**src/rtl/fetch_unit.sv**
```systemverilog
// fetch_unit: instruction fetch sequencer.
// It requests one word from instruction memory at the current pc and holds
// the word for decode until it is accepted. It then advances pc, either
// sequentially or by a redirect, and requests the next word.
// Optional macro FETCH_BUBBLE_EN adds a one-cycle BUBBLE state after every
// redirect. During that cycle flush is high and the new pc is already visible.
module fetch_unit (
  input  logic        CLK,
  input  logic        RST,
  output logic [15:0] imem_addr,
  output logic        imem_req,
  input  logic        imem_ack,
  input  logic [31:0] imem_data,
  output logic [31:0] instr,
  output logic [4:0]  opcode,
  output logic        instr_valid,
  input  logic        stall,
  input  logic        pcSrc,
  input  logic        C_offset,
  input  logic [15:0] branch_target,
  input  logic [15:0] offset,
  output logic [15:0] pc,
  output logic        flush
);

  localparam logic [4:0] NOP_OPCODE = 5'b00111;

`ifdef FETCH_BUBBLE_EN
  typedef enum logic [1:0] {S_IDLE, S_REQ, S_ISSUE, S_BUBBLE} state_t;
`else
  typedef enum logic [1:0] {S_IDLE, S_REQ, S_ISSUE} state_t;
`endif

  state_t      state_q, state_d;
  logic [15:0] pc_q, pc_d;
  logic [31:0] instr_q, instr_d;

  // Relative redirect target. Two's-complement addition truncated to 16 bits
  // wraps modulo 2^16.
  logic signed [15:0] offset_s;
  logic signed [15:0] pc_rel;
  assign offset_s = signed'(offset);
  assign pc_rel   = signed'(pc_q) + offset_s;

  // State, pc and instruction register; asynchronous reset to the idle state.
  always_ff @(posedge CLK or posedge RST) begin
    if (RST) begin
      state_q <= S_IDLE;
      pc_q    <= 16'h0000;
      instr_q <= 32'h0000_0000;
    end else begin
      state_q <= state_d;
      pc_q    <= pc_d;
      instr_q <= instr_d;
    end
  end

  // Next-state logic: the fetch handshake, accept, and pc update.
  always_comb begin
    state_d = state_q;
    pc_d    = pc_q;
    instr_d = instr_q;
    case (state_q)
      S_IDLE: state_d = S_REQ;
      S_REQ: begin
        // Memory responses are taken only here; acks in other states are dropped.
        if (imem_ack) begin
          instr_d = imem_data;
          state_d = S_ISSUE;
        end
      end
      S_ISSUE: begin
        // Redirect inputs are looked at only on the accept cycle.
        if (!stall) begin
          state_d = S_REQ;
          if (!pcSrc) begin
            pc_d = pc_q + 16'd1;
          end else begin
            if (C_offset) pc_d = unsigned'(pc_rel);
            else          pc_d = branch_target;
`ifdef FETCH_BUBBLE_EN
            state_d = S_BUBBLE;
`endif
          end
        end
      end
`ifdef FETCH_BUBBLE_EN
      S_BUBBLE: state_d = S_REQ;
`endif
      default: state_d = S_IDLE;
    endcase
  end

  // Outputs decode straight from registered state, so reset clears them at once.
  assign imem_addr   = pc_q;
  assign pc          = pc_q;
  assign instr       = instr_q;
  assign imem_req    = (state_q == S_REQ);
  assign instr_valid = (state_q == S_ISSUE);
  assign opcode      = instr_valid ? instr_q[31:27] : NOP_OPCODE;
`ifdef FETCH_BUBBLE_EN
  assign flush       = (state_q == S_BUBBLE);
`else
  assign flush       = 1'b0;
`endif

endmodule

```
**config.mk**
```make
export PLATFORM = asap7
export DESIGN_NAME = fetch_unit
export DESIGN_NICKNAME = d
export VERILOG_FILES = /design/src/rtl/fetch_unit.sv
export SDC_FILE = /design/constraint.sdc
export NUM_CORES = 1
export LEC_CHECK = 0
export ABC_AREA = 1
export BUFFER_PORTS_ARGS = -buffer_cell BUFx3_ASAP7_75t_R
export CAP_MARGIN = 15
export CORE_MARGIN = 0.75
export CORE_UTILIZATION = 49
export CORNER = WC
export CTS_CLUSTER_SIZE = 30
export DETAILED_ROUTE_END_ITERATION = 16
export HOLD_SLACK_MARGIN = 5.0
export PLACE_DENSITY = 0.8
export SETUP_SLACK_MARGIN = 5.0
export SLEW_MARGIN = 20
export SYNTH_ARGS = -nofsm -noshare
export SYNTH_HDL_FRONTEND = slang
export SYNTH_SLANG_ARGS = --single-unit
```
**constraint.sdc**
```tcl
# times in ps, capacitances in fF
create_clock -name CLK -period 460 [get_ports CLK]
set_input_delay 92 -clock CLK [delete_from_list [all_inputs] [get_ports CLK]]
set_output_delay 92 -clock CLK [all_outputs]
set_load 1 [all_outputs]
```
==> flow_metrics.py, run 1 <==
metrics = {
    "cts": {
        "tritoncts_num_sinks": 50,
        "cts_tree": "built",
        "cts_root_buf": "BUFx4",
        "worst_setup_hold_path_clk_slew_ps": 42,
        "cts_buffers": 5,
        "clk-insertion-delay-late_ps": 83,
        "cts_max_path_buffers": 2,
        "cts.htree.levels": 2,
    },
    "synthesis": {
        "dominantRegCellSynth": "DFFASRHQNx1",
        "synth.top_cells.by_count": "NOR2x1 (88), INVx1 (71), DFFASRHQNx1 (50)",
        "ys_warn_count": 1,
        "synth.avg_cell_area_um2": 0.1202,
        "synthMostInstantiatedCell": "NOR2x1",
        "netlist_top_cells_area": "DFFASRHQNx1 (30%), NOR2x1 (12%), AOI21x1 (7.7%), OAI21x1 (7.4%), AO21x1 (6.6%)",
        "synth-async-reset-ratio_pct": 100.0,
        "syn_area_um2": 63.32,
        "netlist_instances": 527,
        "synthDistinctLibCells": 35,
        "synth_top_cell_by_area": "DFFASRHQNx1",
        "yosys_register_bits": 50,
        "synth_largest_type_area_fraction_pct": 29.93,
        "synth_seq_area_share_pct": 29.93,
    },
    "status": {
        "status": "completed",
    },
    "floorplan": {
        "die_height_um": 12.87,
        "die-area_um2": 165.6,
        "floorplan.core_area_um2": 125.5,
        "dieWidth_um": 12.87,
        "ioPinCount": 142,
        "row_count": 41,
        "initial_utilization_pct": 50.44,
    },
    "flow_run": {
        "maxCapViolCount": 0,
    },
    "placed_design": {
        "place.port_buffers": 140,
        "hpwlAfterDp_mm": 1.119,
        "post_dp_cell_area_um2": 77.94,
        "place_worst_setup_slack_ps": -14.27,
        "gpl.final_weighted_congestion": 0.5869,
        "post-place-cells": 775,
    },
    "setup_path": {
        "reg2reg_from": "imem_addr[0]",
        "setup.worst_path.class": "reg -> reg",
        "worstRegToRegCells": 11,
        "critical_path_peak_fanout": 3,
        "critical_path_required_ps": 516,
        "critPathArrivalTime_ps": 507,
        "critical_path_endpoint_category": "flip-flop",
        "timing.critical_path.from_type": "flip-flop",
        "crit_start": "imem_addr[0]",
    },
    "route": {
        "iteration_count_of_the_initial_detailed_routing_pass": 3,
        "drt-vias-per-instance": 6.198,
        "dr.first_iter.drc_count": 88,
        "ant_nets": 0,
        "num_vias": 4909,
        "routed_wl_mm": 1.346,
        "avgRoutedWirePerCell_um": 1.699,
        "drc": 0,
    },
    "layout": {
        "n_antenna_cell": 0,
        "final_layout_size_suffix_gt1_share_pct": 34.79,
        "design.final.nets": 780,
        "final_design_area_no_fill_um2": 79.72,
        "layoutNonFillerInstCount": 792,
        "syn_to_final_growth_pct": 25.90,
    },
    "timing": {
        "clock_skew_ps": 4.705,
        "worst_pin_slew_ps": 153.4,
        "final_critical_path_setup_slack_ps": 9.622,
        "report.final.slew_viol_count": 0,
        "finalCriticalPeriod_ps": 450.4,
        "setup_violators_final": 0,
        "unrepaired_setup_endpoints_after_global_routing": "yes",
        "slew-limit-headroom_pct": 52.06,
        "final_critical_path_share_of_the_clock_period_pct": 97.91,
        "f_max_mhz": 2220,
        "finalHoldViolations": 0,
        "final.hold.worst_slack_ps": 28.69,
    },
    "grt": {
        "grt_max_degree": 52,
        "grt_usage_pct": 10.15,
        "grt_overflow": 0,
        "grt_pass1_wl_mm": 2.188,
        "first_global_vias": 4811,
    },
    "worst_hold_path": {
        "worst_hold_path.num_cells": 2,
        "hold_path_startpoint": "imem_data[2]",
        "worstHoldPathType": "in -> reg",
    },
    "pwr": {
        "report.power.total_mw": 0.8687,
        "worst_ir_drop_vdd_mv": 3.170,
        "power.density_cell_area_nw_per_um2": 10900,
        "static_leakage_nw": 786.6,
    },
}
-- final timing paths --
path	endpoint	slack [ps]
max reg2reg	imem_addr[8]	10
min	instr[2]	29
min in group asynchronous	instr[0]	29
max	imem_addr[8]	10
max in group asynchronous	imem_addr[15]	284
min reg2reg	imem_addr[1]	104
-- worst max-delay path: stages (launching register included) --
cell,delay (ps)
DFFASRHQNx1,113
INVx5,18
NAND2x1,17
INVx1,17
FAx1,40
INVx1,33
NAND3x1,27
AOI21x1,29
AO21x1,41
XOR2x2,51
OAI21x1,16
AOI21x1,20
-- through the flow --
| step | TNS, ps | utilization, % |
|---|---|---|
| after floorplan | -28.28 | - |
| after global placement | -6.772 | 62.09 |
| after detailed placement | -23.78 | 62.09 |
| after CTS | 0 | 62.75 |
| after global routing | -5.504 | 63.51 |
| final | 0 | 63.51 |
-- final cells by class --
type | instances | area, µm²
multi-input cells | 348 | 36.70
repair buffers | 167 | 14.49
fillers | 700 | 45.81
clock inverters | 2 | 0.1604
flip-flops and latches | 50 | 18.95
tie cells | 51 | 2.231
well taps | 82 | 2.391
inverters | 86 | 4.214
clock buffers | 6 | 0.5832
-- layout by cell type, fill, tap and decap left out, types with 2 or more instances in the layout --
cell	count
BUFx3	143
NOR2x1	87
INVx1	70
DFFASRHQNx1	50
TIEHIx1	50
AO21x1	48
NAND2x1	44
AOI21x1	42
OAI21x1	40
BUFx2	21
OA21x2	14
AND3x1	12
INVx2	11
XOR2x2	10
XNOR2x2	8
NAND2x2	8
AND2x2	8
INVx5	5
XNOR2x1	5
BUFx4	5
AOI22x1	4
NOR2x2	3
NAND3x1	2
NOR3x1	2
XOR2x1	2
BUFx5	2
BUFx6f	2
-- report_power, final --
part / leakage (nW) / internal (mW) / switching, mW
clock: 11.7 / 0.0187 / 0.0320
combinational: 655 / 0.288 / 0.303
sequential: 120 / 0.174 / 0.0522
total: 787 / 0.481 / 0.387
-- sequential cells by signal, indices dropped and copies added (netlist names) --
name	flops
instr	32
imem_addr	16
state_q	2
-- timing repair --
action                     4_1_cts  5_1_grt
setup endpoints to repair        5       13
resized for setup                1        3
setup buffers                    1        8
hold buffers                     0        0
pin swaps                        0        4
-- cells by family (layout without fill, tap and decap cells) --
family	count (synthesis)	after routing	synth area share, %
simple gates	169	169	24.66
compound gates	153	153	26.11
buf+inv	127	261	12.34
flops	50	50	29.93
xor+xnor	25	25	6.493
other cells	2	51	0.1382
fa+ha+maj	1	1	0.3224
-- per-layer routing --
| layer | part of all wire [%] | GRT usage, % | routed length (µm) |
|---|---|---|---|
| M5 | 2.6 | 2.205 | 35 |
| M7 | 0 | 0 | 0 |
| M6 | 0 | 0 | 0 |
| M4 | 14 | 5.442 | 184 |
| M3 | 48 | 21.28 | 652 |
| M2 | 35 | 20.74 | 474 |
Note: power is estimated with default switching activity, not from simulation.
==> run 2, diff against run 1 <==
--- a/config.mk
+++ b/config.mk
@@ -9,12 +9,12 @@
 export BUFFER_PORTS_ARGS = -buffer_cell BUFx3_ASAP7_75t_R
 export CAP_MARGIN = 15
 export CORE_MARGIN = 0.75
-export CORE_UTILIZATION = 49
+export CORE_UTILIZATION = 58
 export CORNER = WC
 export CTS_CLUSTER_SIZE = 30
 export DETAILED_ROUTE_END_ITERATION = 16
 export HOLD_SLACK_MARGIN = 5.0
-export PLACE_DENSITY = 0.8
+export PLACE_DENSITY = 0.89
 export SETUP_SLACK_MARGIN = 5.0
 export SLEW_MARGIN = 20
 export SYNTH_ARGS = -nofsm -noshare
==> constraint.sdc (replaced) <==
# times in ps, capacitances in fF
create_clock -name CLK -period 585 [get_ports CLK]
set_input_delay 117 -clock CLK [delete_from_list [all_inputs] [get_ports CLK]]
set_output_delay 117 -clock CLK [all_outputs]
set_load 1 [all_outputs]
==> flow_metrics.py, run 2 (synthesized netlist as in run 1, its figures left out) <==
metrics = {
    "status": {
        "status": "completed",
    },
    "route": {
        "drc": 0,
        "num_vias": 4833,
        "avgRoutedWirePerCell_um": 1.681,
        "routed_wl_mm": 1.281,
        "dr.first_iter.drc_count": 42,
        "drt-vias-per-instance": 6.343,
        "iteration_count_of_the_initial_detailed_routing_pass": 2,
        "ant_nets": 0,
    },
    "floorplan": {
        "row_count": 38,
        "dieWidth_um": 11.95,
        "initial_utilization_pct": 59.22,
        "floorplan.core_area_um2": 106.9,
        "die_height_um": 11.95,
        "ioPinCount": 142,
        "die-area_um2": 142.8,
    },
    "layout": {
        "final_layout_size_suffix_gt1_share_pct": 32.07,
        "syn_to_final_growth_pct": 22.01,
        "mostFrequentLayoutCell": "BUFx3",
        "largest_register_ffs": 32,
        "final_design_area_no_fill_um2": 77.26,
        "design.final.nets": 756,
        "nFillCells": 559,
        "final_core_utilization_pct": 72.25,
        "n_antenna_cell": 0,
        "layout_common_cells": "BUFx3 (141), NOR2x1 (88), INVx1 (70)",
    },
    "setup_path": {
        "reg2reg_from": "imem_addr[0]",
        "worst-r2r-setup-slack_ps": 66,
        "setup.worst_path.class": "reg -> reg",
        "buf_inv_on_cp": 3,
        "critical_path_depth": 11,
        "critical_path_required_ps": 654,
        "critical_path_endpoint_category": "flip-flop",
        "timing.critical_path.to": "imem_addr[8]",
        "crit-reg2reg-capture": "imem_addr[8]",
        "worstRegToRegCells": 11,
        "crit_path_max_incr_delay_ps": 129,
        "crit_start": "imem_addr[0]",
        "critPathArrivalTime_ps": 588,
        "critical_path_peak_fanout": 8,
        "cp_cell_sequence": "INVx5 -> NAND2x1 -> INVx1 -> FAx1 -> INVx1 -> NAND3x1 -> AOI21x1 -> AO21x1 -> XOR2x2 -> OAI21x1 -> AOI21x1",
        "timing.critical_path.from_type": "flip-flop",
        "critical_path_slowest_stage_cell": "DFFASRHQNx1",
        "cpLargestDelayFamily": "flip-flops",
    },
    "pwr": {
        "static_leakage_nw": 745.9,
        "power.share.combinational_pct": 66.3,
        "worst_ir_drop_vdd_mv": 3.793,
        "internal-power_mw": 0.3601,
        "power.density_cell_area_nw_per_um2": 8565,
        "power_frac_seq_pct": 28.1,
        "power.clock.fraction_pct": 5.6,
        "p_switching_mw": 0.3008,
        "report.power.total_mw": 0.6617,
        "power.share.switching_pct": 45.46,
    },
    "placed_design": {
        "place.port_buffers": 140,
        "gpl.final_weighted_congestion": 0.5828,
        "post_dp_cell_area_um2": 76.60,
        "place_worst_setup_slack_ps": 64.30,
        "hpwlAfterDp_mm": 1.066,
    },
    "grt": {
        "grt_max_degree": 66,
        "grt_overflow": 0,
        "grt_pass1_wl_mm": 2.073,
        "first_global_vias": 4666,
        "grt_usage_pct": 11.28,
    },
    "timing": {
        "worst_pin_slew_ps": 223.8,
        "finalCriticalPeriod_ps": 518.6,
        "setup_violators_final": 0,
        "final_critical_path_setup_slack_ps": 66.40,
        "tns_ps": 0,
        "clock_skew_ps": 9.165,
        "slew-limit-headroom_pct": 30.07,
        "f_max_mhz": 1928,
        "report.final.slew_viol_count": 0,
        "final_critical_path_share_of_the_clock_period_pct": 88.65,
        "unrepaired_setup_endpoints_after_global_routing": "no",
        "finalHoldViolations": 0,
    },
    "cts": {
        "post-cts-setup-buffers": 0,
        "cts_tree": "built",
        "cts_root_buf": "BUFx2",
        "cts.repair.resized": 0,
        "cts_buffers": 5,
        "tritoncts_num_sinks": 50,
        "post_cts_hold_buffer_count": 0,
        "clk-insertion-delay-late_ps": 89,
        "cts.htree.levels": 2,
        "worst_setup_hold_path_clk_slew_ps": 74,
        "cts_max_path_buffers": 2,
    },
    "flow_run": {
        "maxCapViolCount": 0,
    },
    "worst_hold_path": {
        "worstHoldPathType": "in -> reg",
        "hold_path_startpoint": "imem_data[23]",
    },
}
## run 2: cell count changes in the layout (fill, tap and decap cells not counted), moves of 2 or more
cell	change
BUFx2	-14
BUFx3	-2
BUFx4	-5
BUFx6f	-2
## run 2: area by class of cell
class | instances | area, µm² | share of cell area (%)
clock buffer | 6 | 0.4374 | 0.5661
clock inverter | 2 | 0.2187 | 0.2831
inverter | 86 | 4.214 | 5.454
multi-input combinational | 348 | 36.46 | 47.20
sequential | 50 | 18.95 | 24.53
tap | 76 | 2.216 | 2.868
tie | 51 | 2.231 | 2.887
timing repair buffer | 143 | 12.52 | 16.21
## run 2: power by group through the flow
stage	Clock (mW)	Sequential, mW	Combinational [mW]
2_1_floorplan	0	0.170	0.358
3_5_place_dp	0	0.187	0.439
4_1_cts	0.0380	0.185	0.440
5_1_grt	0.0405	0.189	0.462
6_report	0.0373	0.186	0.439
3_3_place_gp	0	0.186	0.432
## run 2: worst min-delay path by stage
| stage | slack [ps] | end | cells past startpoint |
|---|---|---|---|
| floorplan | 97 | imem_addr[1] | 1 |
| global route | 29 | instr[30] | 2 |
| finish | 40 | instr[23] | 2 |
| detailed placement | 102 | imem_addr[1] | 1 |
| CTS | 37 | instr[6] | 2 |
| global placement | 100 | imem_addr[1] | 1 |
## run 2: worst register-to-register path: stages (launching register included)
cell         delay [ps]
DFFASRHQNx1         129
INVx5                29
NAND2x1              21
INVx1                18
FAx1                 60
INVx1                44
NAND3x1              37
AOI21x1              31
AO21x1               43
XOR2x2               51
OAI21x1              17
AOI21x1              21
## run 2: metal layers
metal / GRT usage, % / part of all wire, % / routed length (µm)
M2: 24.34 / 34 / 430
M5: 2.713 / 4.0 / 51
M7: 0 / 0 / 0
M4: 5.642 / 14 / 185
M6: 0 / 0.078 / 1
M3: 22.71 / 48 / 612
## run 2: stage by stage
| step | hold WS [ps] | std cells |
|---|---|---|
| after CTS | 37.09 | 762 |
| after global routing | 28.62 | 762 |
| after global placement | 99.83 | 754 |
| after floorplan | 97.41 | 576 |
| after detailed placement | 101.9 | 754 |
| final | 40.31 | 762 |
==> run 3, diff against run 2 <==
--- a/config.mk
+++ b/config.mk
@@ -6,15 +6,16 @@
 export NUM_CORES = 1
 export LEC_CHECK = 0
 export ABC_AREA = 1
-export BUFFER_PORTS_ARGS = -buffer_cell BUFx3_ASAP7_75t_R
 export CAP_MARGIN = 15
 export CORE_MARGIN = 0.75
-export CORE_UTILIZATION = 58
+export CORE_UTILIZATION = 65
 export CORNER = WC
 export CTS_CLUSTER_SIZE = 30
 export DETAILED_ROUTE_END_ITERATION = 16
+export DONT_BUFFER_PORTS = 1
 export HOLD_SLACK_MARGIN = 5.0
-export PLACE_DENSITY = 0.89
+export MAX_ROUTING_LAYER = M5
+export PLACE_DENSITY = 0.85
 export SETUP_SLACK_MARGIN = 5.0
 export SLEW_MARGIN = 20
 export SYNTH_ARGS = -nofsm -noshare
==> flow_metrics.py, run 3 (synthesized netlist as in run 1, its figures left out) <==
metrics = {
    "status": {
        "status": "completed",
    },
    "floorplan": {
        "initial_utilization_pct": 66.29,
        "die-area_um2": 129.3,
        "dieWidth_um": 11.37,
        "row_count": 36,
        "die_height_um": 11.37,
        "floorplan.core_area_um2": 95.53,
        "ioPinCount": 142,
    },
    "pwr": {
        "power.density_cell_area_nw_per_um2": 8866,
        "report.power.total_mw": 0.5771,
        "static_leakage_nw": 537.7,
        "worst_ir_drop_vdd_mv": 2.874,
    },
    "route": {
        "drc": 0,
        "route.m4.wl_um": 150,
        "routed.top_layer": "M5",
        "drt-vias-per-instance": 6.832,
        "num_vias": 4229,
        "iteration_count_of_the_initial_detailed_routing_pass": 4,
        "dr.first_iter.drc_count": 38,
        "ant_nets": 0,
        "drt-m2-wl_um": 398,
        "avgRoutedWirePerCell_um": 1.884,
        "routed_wl_mm": 1.166,
        "m3_length_um": 549,
    },
    "layout": {
        "final_layout_size_suffix_gt1_share_pct": 14.81,
        "mostFrequentLayoutCell": "NOR2x1",
        "layout_common_cells": "NOR2x1 (88), INVx1 (70), DFFASRHQNx1 (50), TIEHIx1 (50), AO21x1 (48)",
        "n_antenna_cell": 0,
        "design.final.nets": 617,
        "syn_to_final_growth_pct": 2.786,
        "largest_register_ffs": 32,
    },
    "placed_design": {
        "place.port_buffers": 0,
        "place_worst_setup_slack_ps": 71.92,
        "gpl.final_weighted_congestion": 0.6314,
        "hpwlAfterDp_um": 955.5,
    },
    "timing": {
        "unrepaired_setup_endpoints_after_global_routing": "no",
        "worst_pin_slew_ps": 219.3,
        "finalCriticalPeriod_ps": 525.1,
        "slew-limit-headroom_pct": 31.48,
        "clock_skew_ps": 9.099,
        "final_critical_path_setup_slack_ps": 59.93,
        "finalHoldViolations": 0,
        "final_critical_path_share_of_the_clock_period_pct": 89.76,
        "f_max_mhz": 1905,
        "tns_ps": 0,
        "report.final.slew_viol_count": 0,
        "setup_violators_final": 0,
    },
    "worst_hold_path": {
        "worst_hold_path.num_cells": 1,
        "timing.hold.worst_endpoint": "instr[10]",
        "worstHoldPathType": "in -> reg",
        "hold_path_startpoint": "imem_data[10]",
    },
    "cts": {
        "cts.repair.resized": 0,
        "cts_tree": "built",
        "post_cts_hold_buffer_count": 0,
        "cts_max_path_buffers": 2,
        "cts.htree.levels": 2,
        "tritoncts_num_sinks": 50,
        "worst_setup_hold_path_clk_slew_ps": 75,
        "clk-insertion-delay-late_ps": 85,
        "cts_root_buf": "BUFx2",
        "post-cts-setup-buffers": 0,
        "cts_buffers": 5,
    },
    "grt": {
        "grt_max_degree": 41,
        "first_global_vias": 4154,
        "grt_pass1_wl_mm": 1.914,
        "grt_overflow": 0,
        "grt_usage_pct": 14.95,
    },
    "setup_path": {
        "crit-reg2reg-capture": "imem_addr[8]",
        "worst-r2r-setup-slack_ps": 60,
        "worstRegToRegCells": 11,
        "reg2reg_from": "imem_addr[0]",
        "timing.critical_path.from_type": "flip-flop",
        "setup.worst_path.class": "reg -> reg",
        "critical_path_peak_fanout": 8,
        "critPathArrivalTime_ps": 585,
        "critical_path_endpoint_category": "flip-flop",
        "critical_path_required_ps": 645,
    },
    "flow_run": {
        "maxCapViolCount": 0,
    },
}
## run 3: changes by cell type in the layout (fill, tap and decap cells not counted), sizes merged
| cell | change |
|---|---|
| BUF | -139 |
## run 3: power by group
group / switching, mW / internal, mW
Sequential: 0.0484 / 0.137
Combinational: 0.206 / 0.146
Clock: 0.0266 / 0.0134
Total: 0.281 / 0.296
## run 3: how the worst max path moves through the flow
stage | start | end | slack [ps] | cells after the start
4_1_cts | imem_addr[0] | imem_addr[8] | 62 | 11
3_5_place_dp | imem_addr[0] | imem_addr[8] | 72 | 11
5_1_grt | imem_addr[0] | imem_addr[8] | 34 | 11
3_3_place_gp | imem_addr[0] | imem_addr[8] | 81 | 11
2_1_floorplan | imem_addr[0] | imem_addr[8] | 99 | 11
6_report | imem_addr[0] | imem_addr[8] | 60 | 11
## run 3: critical path, cell delays in order (launching register included)
cell and delay (ps):
DFFASRHQNx1 130, INVx5 31, NAND2x1 22, INVx1 18
FAx1 59, INVx1 42, NAND3x1 37, AOI21x1 31
AO21x1 42, XOR2x2 50, OAI21x1 16, AOI21x1 20
## run 3: area by class of cell
type	instances	area (µm²)
clock buffers	6	0.5395
clock inverters	2	0.2041
fillers	524	30.44
inverters	86	4.214
multi-input cells	348	36.46
flip-flops and latches	50	18.95
well taps	72	2.100
tie cells	51	2.231
repair buffers	4	0.3791
## run 3: metal layers
layer	GRT usage, %	vias up
M1	-	1606
M6	-	0
M4	4.698	90
M5	3.349	0
M7	-	-
M3	22.76	308
M2	25.53	2225
## run 3: stage by stage
step	instance area (µm²)	util, %	hold slack (ps)	cells
2_1_floorplan	65.46	-	97.41	576
3_3_place_gp	64.34	67.35	100.0	611
3_5_place_dp	64.34	67.35	100.5	611
4_1_cts	65.09	68.13	16.59	619
5_1_grt	65.09	68.13	9.975	619
6_report	65.09	68.13	18.53	619
